===== config.mk =====
export PLATFORM = ihp-sg13g2
export DESIGN_NAME = ws2812_tx
export DESIGN_NICKNAME = d
export VERILOG_FILES = /design/src/rtl/ws2812_tx.sv
export SDC_FILE = /design/constraint.sdc
export NUM_CORES = 1
export LEC_CHECK = 0
export BUFFER_PORTS_ARGS = -buffer_cell sg13g2_buf_2
export CORE_MARGIN = 30
export CORE_UTILIZATION = 40
export CTS_BUF_LIST = sg13g2_buf_8
export CTS_CLUSTER_SIZE = 7
export DETAILED_ROUTE_END_ITERATION = 10
export SLEW_MARGIN = 10
export SYNTH_ARGS = -nofsm -noshare
export SYNTH_HDL_FRONTEND = slang
export SYNTH_SLANG_ARGS = --single-unit

===== constraint.sdc =====
create_clock -name i_clk -period 1.6 [get_ports i_clk]
set_input_delay 0.08 -clock i_clk [delete_from_list [all_inputs] [get_ports i_clk]]
set_output_delay 0.08 -clock i_clk [all_outputs]
set_load 0.02 [all_outputs]

===== src/rtl/ws2812_tx.sv =====
// ws2812_tx: pops GRB pixels from a FWFT FIFO and drives them onto a WS2812 data line, then latches.
module ws2812_tx #(
  parameter int PIXEL_WIDTH  = 24,
  parameter int LED_COUNT    = 64,
  parameter int T0H_CYCLES   = 20,
  parameter int T1H_CYCLES   = 40,
  parameter int BIT_CYCLES   = 63,
  parameter int RESET_CYCLES = 2500
) (
  input  logic                   i_clk,
  input  logic                   i_reset,
  input  logic                   i_empty,
  input  logic [PIXEL_WIDTH-1:0] i_data,
  output logic                   o_rd,
  output logic                   o_dout,
  output logic                   o_busy,
  output logic                   o_frame_done,
  output logic                   o_underrun
);
  localparam int CMAX = BIT_CYCLES > RESET_CYCLES ? BIT_CYCLES : RESET_CYCLES;
  localparam int CW   = $clog2(CMAX);
  localparam int BW   = $clog2(PIXEL_WIDTH);
  localparam int PW   = LED_COUNT > 1 ? $clog2(LED_COUNT) : 1;
  typedef enum logic [1:0] {S_IDLE, S_BIT, S_WAIT, S_LATCH} state_t;
  state_t                 r_state;
  logic [CW-1:0]          r_cyc;
  logic [BW-1:0]          r_bit;
  logic [PW-1:0]          r_pix;
  logic [PIXEL_WIDTH-1:0] r_shift;
  logic                   r_dout;
  logic                   r_done;
  logic                   r_underrun;
  logic                   w_bit_end;
  logic                   w_last_pix;
  logic                   w_load;
  logic [CW-1:0]          w_cyc_nxt;
  logic [CW-1:0]          w_thx;
  assign w_bit_end  = r_state == S_BIT && r_cyc == CW'(BIT_CYCLES - 1);
  assign w_last_pix = r_pix == PW'(LED_COUNT - 1);
  // the pop is gated by reset so a held reset never drains the FIFO
  assign w_load     = !i_empty && !i_reset &&
                      (r_state == S_IDLE || r_state == S_WAIT || (w_bit_end && r_bit == '0 && !w_last_pix));
  assign w_cyc_nxt  = r_cyc + 1'b1;
  assign w_thx      = r_shift[PIXEL_WIDTH-1] ? CW'(T1H_CYCLES) : CW'(T0H_CYCLES);
  assign o_rd         = w_load;
  assign o_dout       = r_dout;
  assign o_busy       = r_state != S_IDLE;
  assign o_frame_done = r_done;
  assign o_underrun   = r_underrun;
  // r_dout is computed from the next cycle's position so the pin is a bare flop
  always_ff @(posedge i_clk or posedge i_reset) begin
    if (i_reset) begin
      r_state    <= S_IDLE;
      r_cyc      <= '0;
      r_bit      <= '0;
      r_pix      <= '0;
      r_shift    <= '0;
      r_dout     <= 1'b0;
      r_done     <= 1'b0;
      r_underrun <= 1'b0;
    end else begin
      r_done <= 1'b0;
      if (w_load) begin
        r_state <= S_BIT;
        r_shift <= i_data;
        r_bit   <= BW'(PIXEL_WIDTH - 1);
        r_cyc   <= '0;
        r_dout  <= 1'b1;
        if (r_state == S_BIT) r_pix <= r_pix + 1'b1;
      end else begin
        case (r_state)
          S_BIT: begin
            if (!w_bit_end) begin
              r_cyc  <= w_cyc_nxt;
              r_dout <= w_cyc_nxt < w_thx;
            end else if (r_bit != '0) begin
              r_shift <= r_shift << 1;
              r_bit   <= r_bit - 1'b1;
              r_cyc   <= '0;
              r_dout  <= 1'b1;
            end else begin
              r_cyc   <= '0;
              r_dout  <= 1'b0;
              r_state <= w_last_pix ? S_LATCH : S_WAIT;
              r_pix   <= w_last_pix ? r_pix : r_pix + 1'b1;
            end
          end
          S_WAIT: begin
            if (r_cyc == CW'(RESET_CYCLES - 1)) begin
              r_underrun <= 1'b1;
              r_pix      <= '0;
              r_cyc      <= '0;
              r_state    <= S_IDLE;
            end else r_cyc <= w_cyc_nxt;
          end
          S_LATCH: begin
            if (r_cyc == CW'(RESET_CYCLES - 1)) begin
              r_done  <= 1'b1;
              r_pix   <= '0;
              r_cyc   <= '0;
              r_state <= S_IDLE;
            end else r_cyc <= w_cyc_nxt;
          end
          default: ;
        endcase
      end
    end
  end
endmodule


==> metrics, run 1 <==
run status completed; die height 175 µm; Via density 6.25; Fin. Hold Viols 0; Leakage 0.474 µW; Levels on crit path 6; Syn Inst Count 287; Residual DRC 0; Setup CP Type flip-flop to output pin; Fin Setup TNS 0 ps; unrepaired setup endpoints after global routing false; Buf/Inv on CP 2; grt total ovfl 0; Syn. warnings 1; Worst Setup End Kind output pin; top achievable clock speed 680 MHz; worst hold path endpoint r_shift[0]; H-tree Lvls 3; via count 2242; hold depth 3; max-fanout violation count 0; CP top delay family simple AND/OR/NAND/NOR gates; worst hold margin 86.5 ps; total track usage 3.98%; final number of setup-violating endpoints 0; first drt pass iteration count 4; max_slew headroom 89.7%; total core area 13000 µm²; Metal2 Wirelength 4.81 mm; WP data required 1520 ps; fill count 775; worst skew pair latency 170 ps; period utilization 91.8%; Metal3 WL post-DR 3.87 mm; r2r worst-path depth 6; wirelength, routed 8.84 mm; Clock Path Buffers 2; die width 175 µm; Sink Count 52; Final Critical Period 1470 ps; path category of the worst min-delay check input port to flip-flop; Worst-path clk slew 30 ps; Rows 30; Setup Skew 3.36 ps; synthesized area 5270 µm²; max-cap viol count 0; I/O Pins 32; startpoint types flip-flop; worst-margin pin slew 258 ps; tapcells inserted 0; arrival time at the worst endpoint 1390 ps; GP Congestion 0.484; vias in the first global route 2343; Die ar. 30600 µm²; DP HPWL 7.02 mm; min-delay src i_data[0]; R2R Setup Slk 140 ps; clock root cell buf_8; antenna fix cells 0; Power Dens Cells 541 nW/µm²; critical path's slowest cell dfrbpq_1; DR WL Metal4 161 µm; Syn Area/Cell 18.4 µm²; Slew Viols, Final 0; Crit Path Max Fanout 8; share of layout cells above drive strength 1 20.3%; first-pass GRT wire length 14.3 mm; R2R Path Start r_cyc[1]; peak supply drop 6.68 mV; sequential cell area fraction in the yosys report 48.3%; max incr delay on CP 220 ps; Starting Density 40.7%; Num CTS Buffers 9; initial antenna violation count 0; largest net degree at the start of global routing 9; Port-buffer cells 31; Layout area overhead 11.6%; reg2reg end r_shift[19]; CTS tree done; Netlist cell types 36; nets 384; #FFs+latches synth 52; wire length per cell after detailed routing 24.6 µm; Antenna Violating Nets Remaining 0; Post-Syn Nets 314; Cell Chain, Critical Path nand4_1, or3_2, or4_2, a21o_2, inv_2, buf_2; Iter 0 DRT Violations 82
cells in the final DEF (no fill, tap or decap):
cell	netlist	final
buf_2	1	37
nand4_1	6	6
xor2_1	3	3
o21ai_1	26	26
nor3_2	1	1
dfrbpq_1	52	52
or4_2	1	1
a21oi_1	19	19
a21o_1	7	6
buf_8	3	10
inv_2	1	1
and3_1	4	4
nor4_2	1	2
a22oi_1	2	2
xnor2_1	1	1
a21o_2	0	1
buf_1	4	34
and4_1	5	5
nand2_1	25	25
or3_1	1	1
nor2b_1	3	3
inv_1	12	16
mux2_2	17	17
nand3_1	9	9
nand2b_1	6	6
or2_2	1	1
nand3b_1	1	1
and2_1	7	7
or2_1	2	2
nor4_1	5	4
or3_2	1	1
nor2_1	16	16
nand2b_2	1	1
nor3_1	11	11
mux2_1	27	27
cell families after synthesis:
kind of cell	after synthesis	synth area share, %
compound gates	54	9.84
xor+xnor	4	1.10
buf+inv	26	5.99
flops	52	48.3
mux	44	15.7
simple gates	107	19.1
per-stage QoR:
stage	area [µm²]	std cells	power, µW	setup slack (ps)	utilization [%]
global route	5880	359	3300	30.5	45.4
floorplan	5270	287	2340	235	-
CTS	5870	359	3190	41.6	45.3
detailed placement	5640	346	2460	86.5	43.5
finish	5880	359	3180	130	45.4
global placement	5640	346	2450	121	43.5
worst max path at each step:
stage	startpoint	end	slack, ps
after floorplan	r_state[1]	r_shift[22]	230
after global placement	r_cyc[6]	r_shift[18]	120
after detailed placement	r_cyc[6]	r_shift[18]	90
after CTS	r_cyc[6]	o_rd	40
after global routing	r_cyc[1]	o_rd	30
final	r_cyc[1]	o_rd	130
timing repair:
item                       in CTS  in global routing
setup buffers                   0                  0
setup endpoints to repair       0                  9
hold buffers                    0                  0
resized for setup               0                  2
tightest hold or removal path: cells and delay by family:
kind,cells,cell delay [ps]
buffers and inverters,2,90
AO/OA/AOI/OAI,1,50
cell usage after synthesis, drive strengths merged:
cell type	count	area share [%]
nand2b	7	1.3
dfrbpq	52	48
and4	5	1.4
xor2	3	0.83
nor4	6	1.4
mux2	44	16
or3	2	0.52
a22oi	2	0.41
nand4	6	1.2
nor2b	3	0.52
and3	4	0.96
nand3	9	1.5
nor3	12	2.2
xnor2	1	0.28
and2	7	1.2
o21ai	26	4.5
a21oi	19	3.3
or4	1	0.31
a21o	7	1.7
or2	3	0.55
nor2	16	2.2
nand3b	1	0.24
inv	13	1.4
buf	13	4.6
nand2	25	3.4
flip-flops by register name, indices dropped and copies added (netlist names):
| name | flops |
|---|---|
| r_bit | 5 |
| o_dout | 1 |
| o_underrun | 1 |
| r_pix | 6 |
| r_shift | 24 |
| r_cyc | 12 |
| r_state | 2 |
| o_frame_done | 1 |
power by group:
part / total (µW) / internal [µW] / switching, µW
logic: 445 / 214 / 231
clock network: 731 / 421 / 310
registers: 2010 / 1930 / 78.2
total: 3180 / 2560 / 619
metal layers:
metal / part of all wire, % / global-route usage, %
Metal3: 44 / 6.34
Metal4: 1.8 / 0
Metal5: 0 / 0
Metal2: 54 / 9.97
final cells by class:
class,instances,area (µm²),share of cell area [%]
sequential,52,2550,43.3
multi-input combinational,209,2420,41.2
timing repair buffer,72,606,10.3
clock buffer,9,212,3.61
inverter,13,72.6,1.23
clock inverter,4,21.8,0.370
Power figures use the tool's default switching activity.
==> inputs of run 2 (changes only) <==
--- a/config.mk
+++ b/config.mk
@@ -5,12 +5,14 @@
 export SDC_FILE = /design/constraint.sdc
 export NUM_CORES = 1
 export LEC_CHECK = 0
+export ABC_CLOCK_PERIOD_IN_PS = 1600
 export BUFFER_PORTS_ARGS = -buffer_cell sg13g2_buf_2
 export CORE_MARGIN = 30
 export CORE_UTILIZATION = 40
 export CTS_BUF_LIST = sg13g2_buf_8
 export CTS_CLUSTER_SIZE = 7
 export DETAILED_ROUTE_END_ITERATION = 10
+export MAX_ROUTING_LAYER = Metal4
 export SLEW_MARGIN = 10
 export SYNTH_ARGS = -nofsm -noshare
 export SYNTH_HDL_FRONTEND = slang
==> run 2 against run 1 <==
Clock-buffer cell count unchanged. Utilization unchanged. Sequential share of layout area unchanged. Clock skew about the same. First-iteration DRC count unchanged. Register-to-register slack about the same. Setup slack improved by 0.50 ps. Global-route usage increased by 1.5 points. Hold slack improved by 0.52 ps.
==> metrics, run 2 (synthesis gave the netlist of run 1 again) <==
Residual DRC 0; Sink Count 52; Metal3 WL post-DR 3.89 mm; Top Metal Used Metal4; Hold Buf Count CTS 0; commonest non-fill, non-tap cells in the layout dfrbpq_1 (52), buf_2 (37), buf_1 (34); WP data required 1520 ps; first-pass GRT wire length 14.4 mm; Final Critical Period 1470 ps; Biggest register r_shift; top achievable clock speed 681 MHz; biggest regs r_shift: 24 flops, r_cyc: 12 flops, r_pix: 6 flops; Via density 6.20; Rows 30; H-tree Lvls 3; Fin. Hold Viols 0; Clock Path Buffers 2; pre-CTS WS 86.5 ps; Worst-path clk slew 30 ps; max reg flops 24; Metal2 Wirelength 4.90 mm; wirelength, routed 8.86 mm; Setup Skew 3.07 ps; antenna fix cells 0; wire length per cell after detailed routing 24.7 µm; most common cell after layout, fill and taps aside dfrbpq_1; die width 175 µm; vias in the first global route 2356; die height 175 µm; Antenna Violating Nets Remaining 0; via count 2227; nets 384; first drt pass iteration count 4; Layout area overhead 11.6%; Iter 0 DRT Violations 82; tapcells inserted 0; Fin Setup TNS 0 ps; Starting Density 40.7%; DP HPWL 7.02 mm; unrepaired setup endpoints after global routing false; CTS resizes 0; Post-CTS Setup Bufs 0; worst-margin pin slew 256 ps; largest net degree at the start of global routing 9; clock root cell buf_8; CTS tree done; Port-buffer cells 31; grt total ovfl 0; Leakage 0.474 µW; fill count 775; Crit Path Max Fanout 8; arrival time at the worst endpoint 1390 ps; run status completed; Slew Viols, Final 0; worst skew pair latency 170 ps; GP Congestion 0.595; final worst slack 131 ps; Setup CP Type flip-flop to output pin; total core area 13000 µm²; Num CTS Buffers 9; total track usage 5.51%; final number of setup-violating endpoints 0; Worst Setup End Kind output pin; Die ar. 30600 µm²; worst hold margin 87.1 ps; peak supply drop 6.68 mV; Power Dens Cells 541 nW/µm²; startpoint types flip-flop; path category of the worst min-delay check input port to flip-flop; I/O Pins 32; max_slew headroom 89.8%; share of layout cells above drive strength 1 20.3%; period utilization 91.8%; max-cap viol count 0; initial antenna violation count 0; DR WL Metal4 71 µm; max-fanout violation count 0
run 2: layer usage:
layer / GRT usage (%) / vias to the layer above
Metal2: 9.89 / 1004
Metal3: 6.38 / 16
Metal4: 0 / 0
Metal1: - / 1207
Metal5: - / -
run 2: through the flow:
step	std cells	util [%]	area, µm²	power (µW)
after floorplan	287	-	5270	2340
after global placement	346	43.5	5640	2450
after detailed placement	346	43.5	5640	2460
after CTS	359	45.3	5870	3190
after global routing	359	45.4	5880	3300
final	359	45.4	5880	3180
run 2: power by group:
group / internal (µW) / switching (µW) / total (µW)
combinational: 214 / 230 / 444
sequential: 1930 / 77.6 / 2010
clock: 421 / 310 / 732
total: 2560 / 618 / 3180
run 2: cell type report:
| class | instances | area [µm²] | area share [%] |
|---|---|---|---|
| clock buffer | 9 | 212 | 3.61 |
| clock inverter | 4 | 21.8 | 0.370 |
| inverter | 13 | 72.6 | 1.23 |
| multi-input combinational | 209 | 2420 | 41.2 |
| sequential | 52 | 2550 | 43.3 |
| timing repair buffer | 72 | 606 | 10.3 |
run 2: worst max-delay path: stages, from the launching register on:
cell and delay, ps:
dfrbpq_1 220, nand4_1 130, or3_2 200, or4_2 220, a21o_2 220, inv_2 100, buf_2 130
run 2: path summary, 6_finish.rpt:
| check | from | endpoint | slack [ps] | depth (start not counted) |
|---|---|---|---|---|
| setup / recovery | r_cyc[1] | o_rd | 130 | 6 |
| hold / removal | i_data[0] | r_shift[0] | 90 | 3 |
| setup reg to reg | r_cyc[1] | r_shift[21] | 130 | 6 |
| hold reg to reg | o_underrun | o_underrun | 290 | 1 |
| max in group asynchronous | i_reset | r_shift[8] | 950 | 4 |
| min in group asynchronous | i_reset | o_frame_done | 200 | 2 |
